File: config.mk
export PLATFORM = ihp-sg13g2
export DESIGN_NAME = mcu_readback
export DESIGN_NICKNAME = d
export VERILOG_FILES = /design/src/rtl/mcu_bus_pkg.sv /design/src/rtl/mcu_strobe_sync.sv /design/src/rtl/mcu_readback.sv
export SDC_FILE = /design/constraint.sdc
export NUM_CORES = 1
export LEC_CHECK = 0
export ABC_AREA = 1
export ABC_CLOCK_PERIOD_IN_PS = 1400
export BUFFER_PORTS_ARGS = -buffer_cell sg13g2_buf_4
export CORE_MARGIN = 25
export CORE_UTILIZATION = 45
export CTS_CLUSTER_SIZE = 6
export DETAILED_ROUTE_END_ITERATION = 6
export PLACE_DENSITY = 0.73
export SYNTH_ARGS = -nofsm -noshare
export SYNTH_HDL_FRONTEND = slang
export SYNTH_SLANG_ARGS = --single-unit
File: constraint.sdc
create_clock -name i_main_clk -period 1.4 [get_ports i_main_clk]
set_clock_uncertainty 0.05 [all_clocks]
set_input_delay 0.14 -clock i_main_clk [delete_from_list [all_inputs] [get_ports i_main_clk]]
set_output_delay 0.14 -clock i_main_clk [all_outputs]
set_load 0.02 [all_outputs]
File: src/rtl/mcu_bus_pkg.sv
// mcu_bus_pkg: address map, word geometry and state enum shared by the MCU bus writer and readback blocks
package mcu_bus_pkg;
  localparam logic [7:0] WR_ADDR_FIRST = 8'h00;
  localparam logic [7:0] WR_ADDR_LAST = 8'h0F;
  localparam logic [7:0] RB_OFF_0 = 8'd0;
  localparam logic [7:0] RB_OFF_1 = 8'd1;
  localparam logic [7:0] RB_OFF_2 = 8'd2;
  localparam logic [7:0] RB_OFF_3 = 8'd3;
  localparam logic [7:0] RB_OFF_VERSION = 8'd4;
  localparam int BYTES_PER_WORD = 6;
  typedef enum logic {IDLE, ACTIVE} rb_state_e;
endpackage

File: src/rtl/mcu_strobe_sync.sv
// mcu_strobe_sync: two-stage synchronizer for an idle-high MCU strobe with fall/rise pulses
module mcu_strobe_sync (
  input  logic clk,
  input  logic rst,
  input  logic strobe,
  output logic level,
  output logic fall,
  output logic rise
);
  logic ireg_d, ireg_q, dly_d, dly_q;
  always_comb begin
    ireg_d = strobe;
    dly_d = ireg_q;
  end
  always_ff @(posedge clk) begin
    if (rst) begin
      ireg_q <= 1'b1;
      dly_q <= 1'b1;
    end else begin
      ireg_q <= ireg_d;
      dly_q <= dly_d;
    end
  end
  assign level = ireg_q;
  assign fall = ~ireg_q & dly_q;
  assign rise = ireg_q & ~dly_q;
endmodule

File: src/rtl/mcu_readback.sv
// mcu_readback: snapshots a selected 48-bit status word and returns it MSB-first, one byte per MCU read strobe
module mcu_readback
  import mcu_bus_pkg::*;
#(
  parameter logic [7:0]  BASE_ADDR = 8'h10,
  parameter logic [47:0] VERSION_ID = 48'h000000000001
) (
  input  logic        i_main_clk,
  input  logic        i_reset,
  input  logic        i_read_strobe,
  input  logic        i_control_strobe,
  input  logic [7:0]  i_data,
  input  logic [47:0] i_readback_0,
  input  logic [47:0] i_readback_1,
  input  logic [47:0] i_readback_2,
  input  logic [47:0] i_readback_3,
  output logic [7:0]  o_data,
  output logic        o_data_oe,
  output logic        o_transfer_active
);
  logic rd_level, rd_fall, rd_rise, ctl_level, ctl_fall, ctl_rise;
  logic unused_sync;
  logic [7:0] data_d, data_q, off, out_d, out_q;
  logic [47:0] src, shreg_d, shreg_q;
  logic [2:0] rem_d, rem_q;
  logic load, oe_d, oe_q, act_d, act_q;
  rb_state_e state_d, state_q;

  mcu_strobe_sync u_rd_sync (
    .clk(i_main_clk), .rst(i_reset), .strobe(i_read_strobe),
    .level(rd_level), .fall(rd_fall), .rise(rd_rise)
  );
  mcu_strobe_sync u_ctl_sync (
    .clk(i_main_clk), .rst(i_reset), .strobe(i_control_strobe),
    .level(ctl_level), .fall(ctl_fall), .rise(ctl_rise)
  );
  assign unused_sync = &{1'b0, rd_fall, ctl_level, ctl_rise};

  // Offset wraps below BASE_ADDR, so a single unsigned compare bounds both ends.
  assign off = data_q - BASE_ADDR;
  assign load = ctl_fall && off <= RB_OFF_VERSION;
  assign src = off == RB_OFF_0 ? i_readback_0 :
               off == RB_OFF_1 ? i_readback_1 :
               off == RB_OFF_2 ? i_readback_2 :
               off == RB_OFF_3 ? i_readback_3 : VERSION_ID;

  always_comb begin
    data_d = i_data;
    state_d = state_q;
    shreg_d = shreg_q;
    rem_d = rem_q;
    if (load) begin
      state_d = ACTIVE;
      shreg_d = src;
      rem_d = 3'(BYTES_PER_WORD);
    end else if (rd_rise && state_q == ACTIVE) begin
      shreg_d = {shreg_q[39:0], 8'h00};
      rem_d = rem_q - 3'd1;
      state_d = rem_q == 3'd1 ? IDLE : ACTIVE;
    end
    out_d = state_q == ACTIVE ? shreg_q[47:40] : 8'h00;
    oe_d = ~rd_level;
    act_d = state_q == ACTIVE;
  end

  always_ff @(posedge i_main_clk) begin
    if (i_reset) begin
      data_q <= 8'h00;
      state_q <= IDLE;
      shreg_q <= 48'h0;
      rem_q <= 3'd0;
      out_q <= 8'h00;
      oe_q <= 1'b0;
      act_q <= 1'b0;
    end else begin
      data_q <= data_d;
      state_q <= state_d;
      shreg_q <= shreg_d;
      rem_q <= rem_d;
      out_q <= out_d;
      oe_q <= oe_d;
      act_q <= act_d;
    end
  end

  assign o_data = out_q;
  assign o_data_oe = oe_q;
  assign o_transfer_active = act_q;
endmodule
==> results of run 1 <==
final cells by class:
| cell class | instances | share of cell area |
|---|---|---|
| multi-input combinational | 396 | 0.289 |
| clock inverter | 6 | 0.00236 |
| inverter | 42 | 0.0178 |
| sequential | 74 | 0.262 |
| tie | 74 | 0.0388 |
| timing repair buffer | 362 | 0.362 |
| clock buffer | 17 | 0.0283 |
per-stage QoR:
step	setup TNS, ps	hold slack [ps]	util	power (mW)	cells
detailed placement	0	213	0.651	3.41	874
finish	0	13.5	0.738	4.97	971
global route	-23.0	-21.6	0.738	5.12	971
floorplan	0	180	-	3.06	632
global placement	0	214	0.651	3.40	874
CTS	0	0.190	0.708	4.92	936
flip-flops by register name, indices dropped and copies added (netlist names), 3 cells and up:
signal / count
rem_q: 3
shreg_q: 48
data_q: 8
o_data: 8
synth_stat cells, types with 12 or more instances:
master     n  share of area
a21oi_2   34          0.057
nor2b_1   25          0.026
nor3_1    12          0.013
inv_1     39          0.025
a221oi_1  35          0.059
dfrbpq_1  74           0.42
a21o_1    40          0.059
a21oi_1   56          0.059
a22oi_1   37          0.047
nand2_1   71          0.060
nor2_1    57          0.048
buf_8     15          0.041
per-layer routing:
metal,part of all wire,GRT usage
Metal2,0.58,0.254
Metal5,0,0
Metal4,0.021,0
Metal3,0.40,0.145
logic make-up after synthesis:
kind of cell | count (synthesis)
AO/OA/AOI/OAI | 205
XOR/XNOR | 1
buffers and inverters | 88
flip-flops | 74
other | 1
AND/OR/NAND/NOR | 190
worst max-delay path: cells and delay by family (launching register included):
family,cells,cell delay [ps]
and+or+nand+nor,3,360
buffers and inverters,2,370
DFF,1,190
AOI/OAI and AO/OA,2,230
worst paths after layout:
kind                            slack [ps]             from          end  cells past startpoint
worst max register to register          70        data_q[2]  shreg_q[18]                      7
worst max-delay path                    70        data_q[2]  shreg_q[18]                      7
worst min register to register         230  u_rd_sync.level    o_data_oe                      1
worst min-delay path                    10  i_readback_1[9]   shreg_q[9]                      3
power by group through the flow:
stage | clock (mW) | sequential, mW | combinational [mW]
after detailed placement | 0 | 2.93 | 0.474
after global placement | 0 | 2.93 | 0.464
after global routing | 1.57 | 2.90 | 0.651
final | 1.45 | 2.90 | 0.612
after floorplan | 0 | 2.93 | 0.136
after CTS | 1.47 | 2.90 | 0.546
timing repair:
| action | in CTS | in global routing |
|---|---|---|
| gates resized for setup | 1 | 13 |
| endpoints found under the hold margin | 27 | 16 |
| pin swaps | 0 | 2 |
| hold buffers | 39 | 30 |
| endpoints found under the setup margin | 1 | 35 |
| setup buffers | 0 | 5 |
| gates cloned | 0 | 0 |
==> impl_metrics.toml, run 1 <==
[setup_path]
worstSetupPathType = "register to register"
crit_chain = "nor2_2 -> nand2_2 -> nor3_2 -> buf_2 -> buf_1 -> a22oi_1 -> a21oi_2"
required_ps = 1560
worstPathMaxFanout = 8
arrival_ps = 1480
critPathLaunchType = "register"
cp_slowest_cell = "buf_1"
critPathMaxStageDelay_ps = 200
endpoint_kind = "register"

[sta]
fin_ws_ps = 74.7
setup_violations = 0
fmaxAchievable_ghz = 0.755
slew-limit-headroom = 0.893
period_share = 0.947
maxSlewViolCount = 0
period_minus_slack_ps = 1330
drv_fanout = 1
final_hold_viol_count = 0
tightest_slew_ps = 269

[synthesis]
syn_avg_cell_area_um2 = 15.4
yosys.area_share.xor_xnor = 0.00168
synth-seq-cells = 74
yosys_warnings = 1
synthMuxAreaShare = 0
synth-compound-area-share = 0.283
synth-simple-area-share = 0.176
ys_seq_area_frac = 0.420
synth_comb_area_leader = "compound AO/OA/AOI/OAI gates"
synth_cell_types = 27
netlist_area_mm2 = 0.00863
syn_inst = 559
synthFlopType = "dfrbpq_1"

[pwr]
combPwrFrac = 0.123
switching_share = 0.156
power_switching_uw = 774
p_int_mw = 4.19
power_density_mw_per_mm2 = 359
leakagePower_nw = 442
vdd_drop_max_mv = 7.21
clkPwrFrac = 0.292
seq_power_share = 0.585

[layout]
multiInputGateArea_mm2 = 0.00400
register_area_mm2 = 0.00363
drive_gt1_frac = 0.332
layout_common_cells = "buf_4, tiehi, dfrbpq_1"
n_fill_cell = 816
layout_commonest_cell = "buf_4"
design_area_mm2 = 0.0138
diodes = 0
final_net_count = 1171
area_delta_synth_final_pct = 60.4

[drt]
wirelength_mm = 26.8
remaining_drc_errors = 0
postRouteAntennaNets = 0
via_count = 5179
drt_iter0_markers = 263
vias_per_cell = 5.33
wl_per_cell_um = 27.6
wl_metal4_um = 572
first_pass_iters = 4
route.layer.metal2.wl_mm = 15.5
metal3_length_mm = 10.8

[place]
gp_congestion = 0.582
detailed_place_hpwl_mm = 21.7
port_buffers = 213
dpl_cell_area_mm2 = 0.0122
pre_cts_ws_ps = 19.0

[global_routing]
grt_max_degree = 17
antenna_found_initial = 0
grt-ovfl-total = 0
grt_pass1_wl_mm = 38.8
grt_pass1_vias = 5389
grt.total_usage = 0.0968

[cts]
insertion_delay_ps = 330
tritoncts = "built"
cts_buffers = 17
clkSinkCount = 74
clockRootBuffer = "buf_4"
clock_path_buffers = 2
clk_pin_slew_ps = 30
cts.htree.levels = 4

[flow_run]
cap_violations = 0

[die]
ios = 214
die_h_um = 188
initial_utilization = 0.460
core_region_area_mm2 = 0.0187
rows = 36
die_w_um = 188
taps = 0
die-area_mm2 = 0.0355

[outcome]
status = "complete, but fails checks"
violations = "max-fanout violations"

[hold_path]
hp-class = "primary input to register"
Power figures use the tool's default switching activity.
==> inputs of run 2 (changes only) <==
- ABC_CLOCK_PERIOD_IN_PS: 1400 -> 1560
- clock period: 1.4 -> 1.56 ns (I/O delays scaled with it)
==> run 2 against run 1 <==
Against the previous run: the flow still finishes with violations (max-fanout violations); via count is 2.1% lower; combinational power decreased by 20%; sequential power is 10% lower; count of clock-buffer cells in the layout is the same; highest routed layer unchanged.
==> impl_metrics.toml, run 2 (same netlist as run 1, synthesis figures left out) <==
[outcome]
status = "complete, but fails checks"
violations = "max-fanout violations"

[layout]
design_area_mm2 = 0.0132
n_fill_cell = 909
final_net_count = 1131
diodes = 0
regMostFlops = "shreg_q"
largest_reg_flops = 48
area_delta_synth_final_pct = 52.5
layout_common_cells = "buf_4, dfrbpq_1, tiehi"
multiInputGateArea_mm2 = 0.00399
post-route-util = 0.702
instances_no_fill = 931
register_area_mm2 = 0.00363
drive_gt1_frac = 0.327
layout_commonest_cell = "buf_4"

[hold_path]
hp-class = "primary input to register"

[global_routing]
grt-ovfl-total = 0
grt_max_degree = 17
grt_pass1_vias = 5345
grt_pass1_wl_mm = 38.6
grt.total_usage = 0.0967
antenna_found_initial = 0

[sta]
rsz0062_at_grt = "false"
fin_ws_ps = 136
drv_fanout = 1
setup_tns_ps = 0
period_minus_slack_ps = 1420
fmaxAchievable_ghz = 0.702
setup_violations = 0
slew-limit-headroom = 0.863
tightest_slew_ps = 344
final_hold_viol_count = 0
holdWs_ps = 17.1
period_share = 0.913
maxSlewViolCount = 0

[place]
dpl_cell_area_mm2 = 0.0122
dp_cells = 875
gp_congestion = 0.580
port_buffers = 213
pre_cts_ws_ps = 144
detailed_place_hpwl_mm = 21.8

[die]
taps = 0
ios = 214
die_w_um = 188
die_h_um = 188
core_region_area_mm2 = 0.0187
rows = 36
initial_utilization = 0.460
die-area_mm2 = 0.0355

[pwr]
total_power_mw = 4.41
vdd_drop_max_mv = 5.76
leakagePower_nw = 457
power_density_mw_per_mm2 = 335

[drt]
wirelength_mm = 26.1
first_pass_iters = 4
remaining_drc_errors = 0
vias_per_cell = 5.45
via_count = 5072
postRouteAntennaNets = 0
wl_per_cell_um = 28.0
drt_iter0_markers = 295

[cts]
clkSinkCount = 74
postCtsSetupBuffers = 0
clock_path_buffers = 2
cts_buffers = 17
tritoncts = "built"
cts.htree.levels = 4
insertion_delay_ps = 340
clockRootBuffer = "buf_4"
clk_pin_slew_ps = 40

[setup_path]
worstPathMaxFanout = 8
endpoint_kind = "register"
critPathLaunchType = "register"
worstSetupPathType = "register to register"
arrival_ps = 1580
required_ps = 1720

[flow_run]
cap_violations = 0
run 2: per-layer routing:
metal / up-vias / routed length [µm] / global-route usage
Metal3: 120 / 10500 / 0.139
Metal2: 2268 / 14700 / 0.258
Metal1: 2684 / - / -
Metal5: - / 0 / 0
Metal4: 0 / 868 / 0.00371
run 2: cell type report:
type / count / area share
clock inverter: 6 / 0.00248
multi-input combinational: 396 / 0.303
clock buffer: 17 / 0.0298
timing repair buffer: 322 / 0.330
tie: 74 / 0.0408
sequential: 74 / 0.275
inverter: 42 / 0.0186
run 2: worst max-delay path, stage by stage, from the launching register on:
cell	delay [ps]
dfrbpq_1	240
inv_1	100
nor2_1	90
nand2_1	90
nor2_2	100
buf_8	110
buf_1	150
buf_2	160
a221oi_1	120
a21oi_2	90
run 2: final timing paths:
| kind | depth (start not counted) | slack (ps) | start | to |
|---|---|---|---|---|
| setup / recovery | 9 | 140 | data_q[1] | shreg_q[33] |
| hold / removal | 3 | 20 | i_readback_3[26] | shreg_q[26] |
| setup reg to reg | 9 | 140 | data_q[1] | shreg_q[33] |
| hold reg to reg | 2 | 230 | shreg_q[44] | o_data[4] |
run 2: what timing repair did:
item / CTS / global route
hold buffers: 23 / 10
endpoints found under the hold margin: 22 / 7
gates resized for setup: 0 / 1
setup endpoints to repair: 0 / 1
run 2: power breakdown:
group,switching [mW],total (mW),internal [mW]
sequential,0.0111,2.60,2.59
clock,0.529,1.31,0.784
combinational,0.156,0.487,0.332
total,0.696,4.41,3.71
==> inputs of run 3 (changes only) <==
- CELL_PAD_IN_SITES_DETAIL_PLACEMENT: unset -> 0
- CELL_PAD_IN_SITES_GLOBAL_PLACEMENT: unset -> 1
- CORE_UTILIZATION: 45 -> 41
- PLACE_DENSITY: 0.73 -> 0.86
- TNS_END_PERCENT: unset -> 100
==> run 3 against run 2 <==
Against the previous run: the run still ends with max-fanout violations unresolved; count of clock-buffer cells in the layout did not move; critical path depth rose by 1; non-clock buffer count fell by 21; largest power group unchanged.
==> impl_metrics.toml, run 3 (same netlist as run 1, synthesis figures left out) <==
[drt]
vias_per_cell = 5.42
via_count = 4931
drt_iter0_markers = 299
wl_per_cell_um = 28.3
remaining_drc_errors = 0
postRouteAntennaNets = 0
wirelength_mm = 25.8
first_pass_iters = 5

[sta]
drv_fanout = 1
slew-limit-headroom = 0.867
maxSlewViolCount = 0
period_minus_slack_ps = 1430
period_share = 0.915
setup_tns_ps = 0
fmaxAchievable_ghz = 0.701
tightest_slew_ps = 333
setup_violations = 0
rsz0062_at_grt = "false"
final_hold_viol_count = 0
holdWs_ps = 44.3

[setup_path]
endpoint_kind = "register"
critPathLaunchType = "register"
worstPathMaxFanout = 8
rr_endpoint = "shreg_q[27]"
ff2ff_path_depth = 10
arrival_ps = 1550
worstSetupPathType = "register to register"
rrSetupSlack_ps = 130
required_ps = 1680
crit-reg2reg-launch = "data_q[4]"

[flow_run]
cap_violations = 0

[layout]
post-route-util = 0.649
area_delta_synth_final_pct = 52.0
diodes = 0
layout_commonest_cell = "buf_4"
final_net_count = 1110
largest_reg_flops = 48
layout_common_cells = "buf_4, dfrbpq_1, tiehi"
regMostFlops = "shreg_q"
design_area_mm2 = 0.0131
drive_gt1_frac = 0.329

[cts]
insertion_delay_ps = 290
tritoncts = "built"
clock_path_buffers = 2
clkSinkCount = 74
clk_pin_slew_ps = 30
cts_buffers = 17
clockRootBuffer = "buf_8"
cts.htree.levels = 4
postCtsSetupBuffers = 0

[pwr]
combPwrFrac = 0.085
total_power_mw = 5.24
clkPwrFrac = 0.417
power_density_mw_per_mm2 = 399
switching_share = 0.152
seq_power_share = 0.498
leakagePower_nw = 548
vdd_drop_max_mv = 8.67
power_switching_uw = 796
p_int_mw = 4.44

[hold_path]
hp-start = "i_readback_3[16]"
holdPathEnd = "shreg_q[16]"
hp-class = "primary input to register"
whs_path_depth = 3

[die]
initial_utilization = 0.427
die-area_mm2 = 0.0381
die_h_um = 195
rows = 37
ios = 214
core_region_area_mm2 = 0.0202
taps = 0
die_w_um = 195

[outcome]
violations = "max-fanout violations"
status = "complete, but fails checks"

[place]
gp_congestion = 0.614
port_buffers = 213
detailed_place_hpwl_mm = 22.1
dpl_cell_area_mm2 = 0.0122

[global_routing]
grt_max_degree = 17
grt_pass1_wl_mm = 39.4
grt-ovfl-total = 0
antenna_found_initial = 0
grt.total_usage = 0.0915
grt_pass1_vias = 5394
[run 3: worst max-delay path, stage by stage (launching register included)]
cell and delay, ps:
dfrbpq_1 180, inv_2 30, nor2_2 50, nand2_2 130
buf_2 160, nor2_2 90, buf_8 100, buf_1 160
buf_4 160, a221oi_1 100, a21oi_2 80
[run 3: worst max path at each step]
stage               startpoint     endpoint  slack [ps]  cells past startpoint
floorplan            data_q[4]  shreg_q[17]         500                      9
global placement     data_q[4]  shreg_q[18]          60                      8
detailed placement   data_q[4]  shreg_q[38]          20                      8
CTS                  data_q[4]  shreg_q[27]          70                     10
global route         data_q[3]   shreg_q[1]           5                      8
finish               data_q[4]  shreg_q[27]         130                     10
[run 3: metrics by stage]
step	setup slack, ps	cells
after floorplan	495	632
after global placement	60.5	877
after detailed placement	18.7	877
after CTS	66.2	910
after global routing	4.81	910
final	133	910
[run 3: area by class of cell]
| class | instances | area, µm² |
|---|---|---|
| inverter | 42 | 245 |
| sequential | 74 | 3630 |
| multi-input combinational | 396 | 4000 |
| clock inverter | 6 | 32.7 |
| tie | 74 | 537 |
| clock buffer | 17 | 749 |
| timing repair buffer | 301 | 3930 |
| fill | 1047 | 7090 |
[run 3: power by group through the flow]
stage               clock (mW)  sequential (mW)  combinational, mW
global route              2.29             2.61              0.481
finish                    2.18             2.61              0.444
detailed placement           0             2.63              0.422
floorplan                    0             2.63              0.122
global placement             0             2.63              0.416
CTS                       2.21             2.61              0.440
[run 3: timing repair]
action,in CTS,in global routing
setup endpoints to repair,17,13
gates resized for setup,1,4
hold endpoints to repair,10,0
hold buffers,10,0
[run 3: metal layers]
layer	vias up	track usage	wire (µm)
Metal1	2638	-	-
Metal3	124	0.140	11000
Metal2	2169	0.234	14100
Metal4	0	0.00194	743
Metal5	-	0	0
